--- src/rtl/bullet_draw_controller.sv ---
// rtl/bullet_draw_controller.sv - frame-paced draw/erase/step sequencer for the bullet handler
// Walks a BULLET_W x BULLET_H pixel block per pass and steps the handler once per frame tick.
module bullet_draw_controller #(
  parameter int          BULLET_W      = 2,
  parameter int          BULLET_H      = 4,
  parameter int          FRAME_DIV     = 833333,
  parameter logic [2:0]  BULLET_COLOUR = 3'b111,
  parameter logic [2:0]  BG_COLOUR     = 3'b000
) (
  input  logic       clk,
  input  logic       resetn,
  input  logic       fire,
  input  logic [7:0] bulletX,
  input  logic [6:0] bulletY,
  input  logic       reachtop,
  input  logic       active,
  output logic       resetb_out,
  output logic       updateb_out,
  output logic       waitb_out,
  output logic [7:0] plotX,
  output logic [6:0] plotY,
  output logic [2:0] colour,
  output logic       plot,
  output logic       busy
);

  localparam int FW = $clog2(FRAME_DIV);
  localparam int CW = (BULLET_W > 1) ? $clog2(BULLET_W) : 1;
  localparam int RW = (BULLET_H > 1) ? $clog2(BULLET_H) : 1;

  typedef enum logic [2:0] {
    S_IDLE,
    S_DRAW,
    S_WAIT,
    S_ERASE,
    S_UPDATE,
    S_SETTLE
  } state_t;

  state_t         r_state;
  state_t         w_next;
  logic [FW-1:0]  r_frame_cnt;
  logic [CW-1:0]  r_col;
  logic [RW-1:0]  r_row;
  logic           w_tick;
  logic           w_walk;
  logic           w_col_last;
  logic           w_last;

  assign w_tick     = (r_frame_cnt == FW'(FRAME_DIV - 1));
  assign w_walk     = (r_state == S_DRAW) || (r_state == S_ERASE);
  assign w_col_last = (r_col == CW'(BULLET_W - 1));
  assign w_last     = w_col_last && (r_row == RW'(BULLET_H - 1));

  always_ff @(posedge clk or negedge resetn) begin
    if (!resetn) begin
      r_frame_cnt <= '0;
    end else if (w_tick) begin
      r_frame_cnt <= '0;
    end else begin
      r_frame_cnt <= r_frame_cnt + FW'(1);
    end
  end

  // Counter idles at zero and wraps on the last pixel, so every DRAW/ERASE entry starts at (0,0).
  always_ff @(posedge clk or negedge resetn) begin
    if (!resetn) begin
      r_col <= '0;
      r_row <= '0;
    end else if (!w_walk) begin
      r_col <= '0;
      r_row <= '0;
    end else if (w_col_last) begin
      r_col <= '0;
      r_row <= w_last ? '0 : r_row + RW'(1);
    end else begin
      r_col <= r_col + CW'(1);
    end
  end

  always_ff @(posedge clk or negedge resetn) begin
    if (!resetn) begin
      r_state <= S_IDLE;
    end else begin
      r_state <= w_next;
    end
  end

  always_comb begin
    w_next      = r_state;
    resetb_out  = 1'b0;
    updateb_out = 1'b0;
    waitb_out   = 1'b0;
    plot        = 1'b0;
    colour      = 3'b000;
    busy        = 1'b1;
    case (r_state)
      S_IDLE: begin
        resetb_out = 1'b1;
        busy       = 1'b0;
        if (fire) w_next = S_DRAW;
      end
      S_DRAW: begin
        plot   = 1'b1;
        colour = BULLET_COLOUR;
        if (w_last) w_next = S_WAIT;
      end
      S_WAIT: begin
        waitb_out = 1'b1;
        if (w_tick) w_next = S_ERASE;
      end
      S_ERASE: begin
        plot   = 1'b1;
        colour = BG_COLOUR;
        if (w_last) w_next = S_UPDATE;
      end
      S_UPDATE: begin
        updateb_out = 1'b1;
        w_next      = S_SETTLE;
      end
      S_SETTLE: begin
        if (reachtop || !active) w_next = S_IDLE;
        else                     w_next = S_DRAW;
      end
      default: w_next = S_IDLE;
    endcase
  end

  assign plotX = plot ? (bulletX + 8'(r_col)) : 8'd0;
  assign plotY = plot ? (bulletY + 7'(r_row)) : 7'd0;

endmodule

--- config.mk ---
export PLATFORM = asap7
export DESIGN_NAME = bullet_draw_controller
export DESIGN_NICKNAME = d
export VERILOG_FILES = /design/src/rtl/bullet_draw_controller.sv
export SDC_FILE = /design/constraint.sdc
export NUM_CORES = 1
export LEC_CHECK = 0
export ABC_AREA = 1
export BUFFER_PORTS_ARGS = -buffer_cell BUFx3_ASAP7_75t_R
export CAP_MARGIN = 10
export CORE_ASPECT_RATIO = 0.75
export CORE_MARGIN = 1.5
export CORE_UTILIZATION = 30
export CORNER = BC
export CTS_CLUSTER_DIAMETER = 40
export DETAILED_ROUTE_END_ITERATION = 7
export GPL_ROUTABILITY_DRIVEN = 0
export HOLD_SLACK_MARGIN = 2.0
export SLEW_MARGIN = 20
export SYNTH_ARGS = -nofsm -noshare
export SYNTH_HDL_FRONTEND = slang
export SYNTH_SLANG_ARGS = --single-unit
--- constraint.sdc ---
# times in ps, capacitances in fF
create_clock -name clk -period 290 [get_ports clk]
set_input_delay 58 -clock clk [delete_from_list [all_inputs] [get_ports clk]]
set_output_delay 58 -clock clk [all_outputs]
set_load 10 [all_outputs]
==> impl_metrics.env, run 1 <==
export IMPL_utilization=0.386
export IMPL_die_h_um=11.7
export IMPL_wl_per_cell_um=1.59
export IMPL_ys_ff_latch=26
export IMPL_finalPower_uw=162
export IMPL_clock_sinks=26
export IMPL_path_class="register to output pin"
export IMPL_worst_pin_slew_ps=63.5
export IMPL_cts_hold_buffers=0
export IMPL_path_max_fanout=3
export IMPL_pwr_share_seq=0.488
export IMPL_slew_headroom=0.802
export IMPL_drtIter0Drc=22
export IMPL_drc=0
export IMPL_cap_viol_max_count=0
export IMPL_period_share=0.980
export IMPL_p_per_area_nw_per_um2=4340
export IMPL_avgSynthCellArea_um2=0.129
export IMPL_syn_to_final_growth_pct=23.3
export IMPL_path_clk_slew_ps=20
export IMPL_startpoint="r_row[0]"
export IMPL_combinationalPowerShare=0.117
export IMPL_grt_max_degree=27
export IMPL_status="finished, final reports clean"
export IMPL_setup_violations=0
export IMPL_final_cell_mix="BUFx3, NOR2x1, INVx1"
export IMPL_yosys_warnings=1
export IMPL_maxSlewViolCount=0
export IMPL_pwr_share_clk=0.395
export IMPL_fin_crit_ps=284
export IMPL_swShare=0.306
export IMPL_cts_root_buf="BUFx4"
export IMPL_die_area_um2=171
export IMPL_synth_cells=236
export IMPL_p_sw_uw=49.7
export IMPL_holdWs_ps=20.1
export IMPL_end_kind="output pin"
export IMPL_synth_seq_area_share=0.325
export IMPL_numCtsBuffers=3
export IMPL_wl_um=584
export IMPL_grt_pass1_vias=2022
export IMPL_cp_start_kind="register"
export IMPL_grt_pass1_wl_um=965
export IMPL_clockBufferDepth=2
export IMPL_io_pins=43
export IMPL_vias=2099
export IMPL_fmax_mhz=3520
export IMPL_layout_commonest_cell="BUFx3"
export IMPL_cts_tree="done"
export IMPL_worst_slack_ps=5.70
export IMPL_via_per_inst=5.70
export IMPL_htreeDepth=1
export IMPL_synth_cell_type_count=33
export IMPL_finClkSkew_ps=2.82
export IMPL_clock_latency_ps=41
export IMPL_post_place_ws_ps=24.5
export IMPL_finalHoldViolCount=0
export IMPL_rsz0062_at_grt="yes"
export IMPL_nets=329
export IMPL_critical_path_arrival_ps=226
export IMPL_required_ps=232
export IMPL_row_count=31
export IMPL_reg2reg_from="r_frame_cnt[14]"
export IMPL_worstHoldPathType="input pin to asynchronous set/reset pin"
export IMPL_postPlaceCellArea_um2=36.2
export IMPL_intPower_uw=113
export IMPL_p_leak_uw=0.0217
export IMPL_start_util=0.314
export IMPL_dp_hpwl_um=484
export IMPL_ir_drop_mv=1.87
export IMPL_drive_above_1_share=0.350
export IMPL_core_area_um2=96.7
export IMPL_die_w_um=14.6
export IMPL_synth_area_um2=30.3
export IMPL_antenna_left=0
export IMPL_diodes=0
export IMPL_final_cell_area_um2=37.4
export IMPL_grt_ovfl_total=0
export IMPL_io_buffers=42
export IMPL_firstDrtPassIters=4
export IMPL_grtUsageTotal=0.0433
[power groups by stage]
stage	Combinational [uW]	Clock, uW	Sequential [uW]
global placement	18.5	0	81.9
CTS	18.7	67.2	79.2
global route	20.2	71.1	79.1
floorplan	6.30	0	81.9
finish	19.0	64.0	79.3
detailed placement	18.7	0	81.9
[layout make-up]
| type | count | area (um^2) |
|---|---|---|
| Fill cell | 497 | 59.3 |
| Multi-Input combinational cell | 168 | 18.2 |
| Sequential cell | 26 | 9.86 |
| Timing Repair Buffer | 49 | 4.40 |
| Tap cell | 62 | 1.81 |
| Inverter | 34 | 1.65 |
| Tie cell | 26 | 1.14 |
| Clock buffer | 3 | 0.306 |
[cells by family after synthesis]
family                     count (synthesis)  share of synthesized area
AOI/OAI and AO/OA                         30                      0.104
xor gates and xnor gates                   8                     0.0433
adders and majority gates                  1                    0.00673
buffers and inverters                     41                     0.0784
DFF                                       26                      0.325
other                                      1                    0.00144
and+or+nand+nor                          129                      0.441
[what timing repair did]
item / in CTS / in global routing
endpoints found under the setup margin: 3 / 8
gates resized for setup: 4 / 4
pin swaps: 3 / 5
cloned: 0 / 0
setup buffers: 4 / 3
[worst max-delay path: stages, from the launching register on]
cell and delay, ps:
DFFASRHQNx1 48, INVx2 12, NAND2x2 8, FAx1 22
AND2x2 24, AND3x4 20, AO21x1 13, AND3x1 20
BUFx6f 17
[through the flow]
stage,instances,TNS (ps)
detailed placement,358,0
finish,368,0
global placement,358,0
global route,368,-3.70
floorplan,261,0
CTS,365,0
[flip-flops by register name, indices dropped and copies added (netlist names)]
name,flops
r_frame_cnt,20
r_row,2
r_col,1
r_state,3
[cell usage after synthesis]
library cell  number  area share
INVx1             29       0.042
AND3x2             2      0.0067
AND3x4             2       0.013
AND4x1             2      0.0067
AND3x1            18       0.052
INVx2              3      0.0058
AND2x4             1      0.0048
NOR2x1            44        0.13
AND4x2             1      0.0038
AND2x2            11       0.032
BUFx2              3      0.0072
DFFASRHQNx1       26        0.33
XNOR2x1            1      0.0058
NAND2x1           26       0.075
AOI21x1            4       0.015
TIEHIx1            1      0.0014
XOR2x2             5       0.026
INVx5              1      0.0034
BUFx3              1      0.0029
OA21x2            12       0.040
NAND2x2            2      0.0096
BUFx6f             3       0.014
FAx1               1      0.0067
NAND3x2            2       0.019
AO21x1             7       0.020
OAI21x1            6       0.023
NOR2x2             8       0.038
INVx4              1      0.0029
XNOR2x2            1      0.0053
OAI22x1            1      0.0048
NOR3x1             1      0.0053
XOR2x1             1      0.0058
NAND3x1            9       0.048
[per-layer routing]
layer | part of all wire | vias to the layer above | GRT usage | routed length [um]
M7 | 0 | - | 0 | 0
M6 | 0 | 0 | 0 | 0
M5 | 0.060 | 0 | 0.0183 | 35
M4 | 0.051 | 37 | 0.0114 | 30
M3 | 0.46 | 77 | 0.0792 | 271
M2 | 0.42 | 1141 | 0.103 | 246
M1 | - | 844 | - | -
[path summary, 6_finish.rpt]
| check | to | slack (ps) | depth (start not counted) |
|---|---|---|---|
| hold / removal | r_frame_cnt[19] | 20 | 1 |
| max in group asynchronous | r_frame_cnt[5] | 253 | 1 |
| min in group clk | r_state[0] | 42 | 4 |
| setup reg to reg | r_frame_cnt[4] | 102 | 6 |
| hold reg to reg | r_frame_cnt[13] | 45 | 1 |
| setup / recovery | plotY[6] | 6 | 8 |
Note: power is estimated with default switching activity, not from simulation.
==> inputs of run 2 (changes only) <==
--- a/config.mk
+++ b/config.mk
@@ -16,6 +16,7 @@
 export DETAILED_ROUTE_END_ITERATION = 7
 export GPL_ROUTABILITY_DRIVEN = 0
 export HOLD_SLACK_MARGIN = 2.0
+export MAX_ROUTING_LAYER = M5
 export SLEW_MARGIN = 20
 export SYNTH_ARGS = -nofsm -noshare
 export SYNTH_HDL_FRONTEND = slang
==> constraint.sdc (replaced) <==
# times in ps, capacitances in fF
create_clock -name clk -period 340 [get_ports clk]
set_input_delay 68 -clock clk [delete_from_list [all_inputs] [get_ports clk]]
set_output_delay 68 -clock clk [all_outputs]
set_load 10 [all_outputs]
==> run 2 against run 1 <==
Worst setup slack improved by 22 ps. Clock skew decreased by 0.093 ps. Utilization decreased by 0.95 points. Non-clock buffer count decreased by 7. Final cell count decreased by 1.9%. Largest cell class unchanged.
==> impl_metrics.env, run 2 (same netlist as run 1, synthesis figures left out) <==
export IMPL_status="finished, final reports clean"
export IMPL_final_cell_mix="NOR2x1, BUFx3, INVx1"
export IMPL_core_area_um2=96.7
export IMPL_firstDrtPassIters=2
export IMPL_r2r_end="r_frame_cnt[4]"
export IMPL_path_clk_slew_ps=21
export IMPL_ff2ff_path_depth=6
export IMPL_cts_tree="done"
export IMPL_cts_resized_gates=0
export IMPL_end_kind="output pin"
export IMPL_row_count=31
export IMPL_required_ps=272
export IMPL_diodes=0
export IMPL_reg2reg_from="r_frame_cnt[16]"
export IMPL_tns_ps=0
export IMPL_io_buffers=42
export IMPL_dp_hpwl_um=474
export IMPL_period_share=0.919
export IMPL_slowest_delay_ps=47
export IMPL_worst_slack_ps=27.4
export IMPL_rsz0062_at_grt="no"
export IMPL_cpMaxStageDelayCell="DFFASRHQNx1"
export IMPL_cts_root_buf="BUFx4"
export IMPL_worst_pin_slew_ps=59.8
export IMPL_wl_um=570
export IMPL_ir_drop_mv=1.55
export IMPL_die_w_um=14.6
export IMPL_rrSetupSlack_ps=151
export IMPL_crit_top_cell="AND3x1"
export IMPL_p_leak_uw=0.0204
export IMPL_place_inst=358
export IMPL_n_fill_cell=487
export IMPL_critical_path_arrival_ps=245
export IMPL_setup_violations=0
export IMPL_io_pins=43
export IMPL_multi_input_area_um2=18.1
export IMPL_cts_hold_buffers=0
export IMPL_clockBufferDepth=2
export IMPL_path_class="register to output pin"
export IMPL_seqCellArea_um2=9.86
export IMPL_drc=0
export IMPL_maxSlewViolCount=0
export IMPL_numCtsBuffers=3
export IMPL_largest_register_ffs=20
export IMPL_grtUsageTotal=0.0538
export IMPL_p_per_area_nw_per_um2=3810
export IMPL_layout_cells_non_filler=361
export IMPL_worst_path_buf_inv=2
export IMPL_finClkSkew_ps=2.72
export IMPL_antenna_left=0
export IMPL_vias=2047
export IMPL_reg_largest_list="r_frame_cnt (20), r_state (3), r_row (2)"
export IMPL_critPathTopFamily="simple AND/OR/NAND/NOR gates"
export IMPL_die_h_um=11.7
export IMPL_htreeDepth=1
export IMPL_finalHoldViolCount=0
export IMPL_nets=322
export IMPL_clock_latency_ps=41
export IMPL_layout_commonest_cell="NOR2x1"
export IMPL_post_cts_setup_buffers=0
export IMPL_worstHoldPathType="input pin to asynchronous set/reset pin"
export IMPL_path_cells="INVx1, NAND2x1, FAx1, AND2x2, AND3x1, AO21x1, AND3x1, BUFx3"
export IMPL_finalPower_uw=139
export IMPL_via_per_inst=5.67
export IMPL_fmax_mhz=3200
export IMPL_wl_per_cell_um=1.58
export IMPL_grt_pass1_vias=1975
export IMPL_slew_headroom=0.813
export IMPL_cp_start_kind="register"
export IMPL_cap_viol_max_count=0
export IMPL_drtIter0Drc=12
export IMPL_path_max_fanout=3
export IMPL_grt_pass1_wl_um=932
export IMPL_regMostFlops="r_frame_cnt"
export IMPL_utilization=0.377
export IMPL_fin_crit_ps=313
export IMPL_post_place_ws_ps=55.2
export IMPL_die_area_um2=171
export IMPL_syn_to_final_growth_pct=20.2
export IMPL_start_util=0.314
export IMPL_drive_above_1_share=0.324
export IMPL_grt_max_degree=27
export IMPL_clock_sinks=26
export IMPL_grt_ovfl_total=0
[run 2: worst max path at each step]
stage / start / endpoint / depth (start not counted)
6_report: r_row[0] / plotY[6] / 8
5_1_grt: r_row[0] / plotY[6] / 8
4_1_cts: r_row[0] / plotY[6] / 8
3_5_place_dp: bulletY[0] / plotY[6] / 8
3_3_place_gp: bulletY[0] / plotY[6] / 8
2_1_floorplan: bulletY[0] / plotY[6] / 6
[run 2: through the flow]
stage | hold WS, ps | instance area, um^2
2_1_floorplan | 43.3 | 31.4
3_3_place_gp | 45.2 | 36.2
3_5_place_dp | 45.6 | 36.2
4_1_cts | 31.5 | 36.5
5_1_grt | 31.1 | 36.5
6_report | 29.5 | 36.5
[run 2: report_power, final]
part | total, uW | leakage, uW | switching [uW] | internal [uW]
clock | 55.3 | 0.000228 | 33.8 | 21.5
sequential | 67.6 | 0.00272 | 0 | 67.6
combinational | 16.0 | 0.0174 | 8.96 | 6.98
[run 2: metal layers]
metal  vias up  GRT usage  routed length, um
M7           -          -                  0
M6           0          -                  0
M5           0     0.0197                 41
M4          41     0.0127                 32
M3          72     0.0740                256
M2        1103     0.0966                240
M1         831          -                  -
[run 2: final cells by class]
type                    count  share of cell area
clock buffers               3             0.00840
inverters                  34              0.0448
multi-input cells         168               0.495
flip-flops and latches     26               0.270
well taps                  62              0.0496
tie cells                  26              0.0312
repair buffers             42               0.101
==> inputs of run 3 (changes only) <==
--- a/config.mk
+++ b/config.mk
@@ -10,13 +10,14 @@
 export CAP_MARGIN = 10
 export CORE_ASPECT_RATIO = 0.75
 export CORE_MARGIN = 1.5
-export CORE_UTILIZATION = 30
+export CORE_UTILIZATION = 48
 export CORNER = BC
 export CTS_CLUSTER_DIAMETER = 40
 export DETAILED_ROUTE_END_ITERATION = 7
 export GPL_ROUTABILITY_DRIVEN = 0
 export HOLD_SLACK_MARGIN = 2.0
 export MAX_ROUTING_LAYER = M5
+export PLACE_DENSITY = 0.72
 export SLEW_MARGIN = 20
 export SYNTH_ARGS = -nofsm -noshare
 export SYNTH_HDL_FRONTEND = slang
==> run 3 against run 2 <==
Hold slack better by 0.22 ps. Power down 3.9%. Final cell count down 3.0%. Largest power group unchanged. Highest routed layer unchanged.
==> impl_metrics.env, run 3 (same netlist as run 1, synthesis figures left out) <==
export IMPL_drive_above_1_share=0.327
export IMPL_rrSetupSlack_ps=149
export IMPL_diodes=0
export IMPL_numCtsBuffers=3
export IMPL_die_w_um=12.2
export IMPL_path_max_fanout=3
export IMPL_post_cts_setup_buffers=0
export IMPL_critical_path_arrival_ps=247
export IMPL_multi_input_area_um2=18.1
export IMPL_wirelength_m2_um=227
export IMPL_vias=2067
export IMPL_route_m4_wl_um=29
export IMPL_path_clk_slew_ps=33
export IMPL_final_cell_mix="NOR2x1, BUFx3, INVx1"
export IMPL_setup_violations=0
export IMPL_cp_start_kind="register"
export IMPL_cts_tree="done"
export IMPL_grt_pass1_wl_um=881
export IMPL_end_kind="output pin"
export IMPL_fmax_mhz=3170
export IMPL_io_buffers=42
export IMPL_n_fill_cell=345
export IMPL_cts_hold_buffers=0
export IMPL_drtIter0Drc=43
export IMPL_start_util=0.492
export IMPL_clockBufferDepth=2
export IMPL_row_count=25
export IMPL_dr_wl_m3_um=229
export IMPL_grtUsageTotal=0.0712
export IMPL_drc=0
export IMPL_largest_register_ffs=20
export IMPL_firstDrtPassIters=2
export IMPL_p_per_area_nw_per_um2=3700
export IMPL_core_area_um2=61.6
export IMPL_grt_max_degree=27
export IMPL_worstHoldPathType="input pin to asynchronous set/reset pin"
export IMPL_layout_commonest_cell="NOR2x1"
export IMPL_grt_pass1_vias=1969
export IMPL_wl_um=527
export IMPL_top_layer="M5"
export IMPL_clock_sinks=26
export IMPL_via_per_inst=5.91
export IMPL_cts_root_buf="BUFx2"
export IMPL_p_leak_uw=0.0203
export IMPL_slew_headroom=0.794
export IMPL_path_class="register to output pin"
export IMPL_maxSlewViolCount=0
export IMPL_worst_pin_slew_ps=66.1
export IMPL_antenna_left=0
export IMPL_required_ps=272
export IMPL_regMostFlops="r_frame_cnt"
export IMPL_reg_largest_list="r_frame_cnt (20), r_state (3), r_row (2)"
export IMPL_dp_hpwl_um=445
export IMPL_r2r_end="r_frame_cnt[5]"
export IMPL_clock_latency_ps=38
export IMPL_ir_drop_mv=1.39
export IMPL_die_area_um2=120
export IMPL_grt_ovfl_total=0
export IMPL_cts_resized_gates=0
export IMPL_postPlaceCellArea_um2=35.8
export IMPL_period_share=0.927
export IMPL_nets=322
export IMPL_ff2ff_path_depth=6
export IMPL_syn_to_final_growth_pct=19.0
export IMPL_cap_viol_max_count=0
export IMPL_finClkSkew_ps=4.70
export IMPL_finalHoldViolCount=0
export IMPL_status="finished, final reports clean"
export IMPL_fin_crit_ps=315
export IMPL_htreeDepth=1
export IMPL_io_pins=43
export IMPL_die_h_um=9.88
export IMPL_wl_per_cell_um=1.51
export IMPL_final_cell_area_um2=36.1
export IMPL_rsz0062_at_grt="no"
export IMPL_tns_ps=0
export IMPL_seqCellArea_um2=9.86
export IMPL_reg2reg_from="r_frame_cnt[16]"
[run 3: area by class of cell]
| type | instances | share of cell area |
|---|---|---|
| clock buffer | 3 | 0.00606 |
| clock inverter | 1 | 0.00202 |
| inverter | 34 | 0.0452 |
| multi-input combinational | 168 | 0.500 |
| sequential | 26 | 0.273 |
| tap | 50 | 0.0404 |
| tie | 26 | 0.0315 |
| timing repair buffer | 42 | 0.102 |
[run 3: metal layers]
layer | vias up | track usage
M2 | 1118 | 0.131
M6 | 0 | -
M3 | 80 | 0.0960
M5 | 0 | 0.0256
M7 | - | -
M4 | 38 | 0.0164
M1 | 831 | -
[run 3: through the flow]
| step | setup slack [ps] | cells | hold WS [ps] | total power, uW | utilization |
|---|---|---|---|---|---|
| final | 24.7 | 350 | 29.7 | 133 | 0.586 |
| after global routing | 16.7 | 350 | 29.7 | 139 | 0.586 |
| after CTS | 23.2 | 350 | 30.2 | 135 | 0.586 |
| after detailed placement | 54.8 | 346 | 45.7 | 85.6 | 0.581 |
| after global placement | 56.0 | 346 | 45.5 | 85.6 | 0.581 |
| after floorplan | 69.0 | 261 | 43.3 | 75.2 | - |
[run 3: worst max-delay path, stage by stage (launching register included)]
cell and delay [ps]:
DFFASRHQNx1 50, INVx1 17, NAND2x1 13, FAx1 26
AND2x2 25, AND3x1 24, AO21x1 15, AND3x1 17
BUFx3 21
[run 3: worst max path at each step]
stage	start	to	slack (ps)	depth (start not counted)
after global placement	bulletY[0]	plotY[6]	56	8
final	r_row[0]	plotY[6]	25	8
after detailed placement	bulletY[0]	plotY[6]	55	8
after CTS	r_row[0]	plotY[6]	23	8
after floorplan	bulletY[0]	plotY[6]	69	6
after global routing	r_row[0]	plotY[6]	17	8
[run 3: report_power, final]
group / internal (uW) / switching (uW) / leakage (uW) / total (uW)
combinational: 6.98 / 8.85 / 0.0174 / 15.8
clock: 14.0 / 36.1 / 0.000179 / 50.1
sequential: 67.6 / 0 / 0.00272 / 67.6
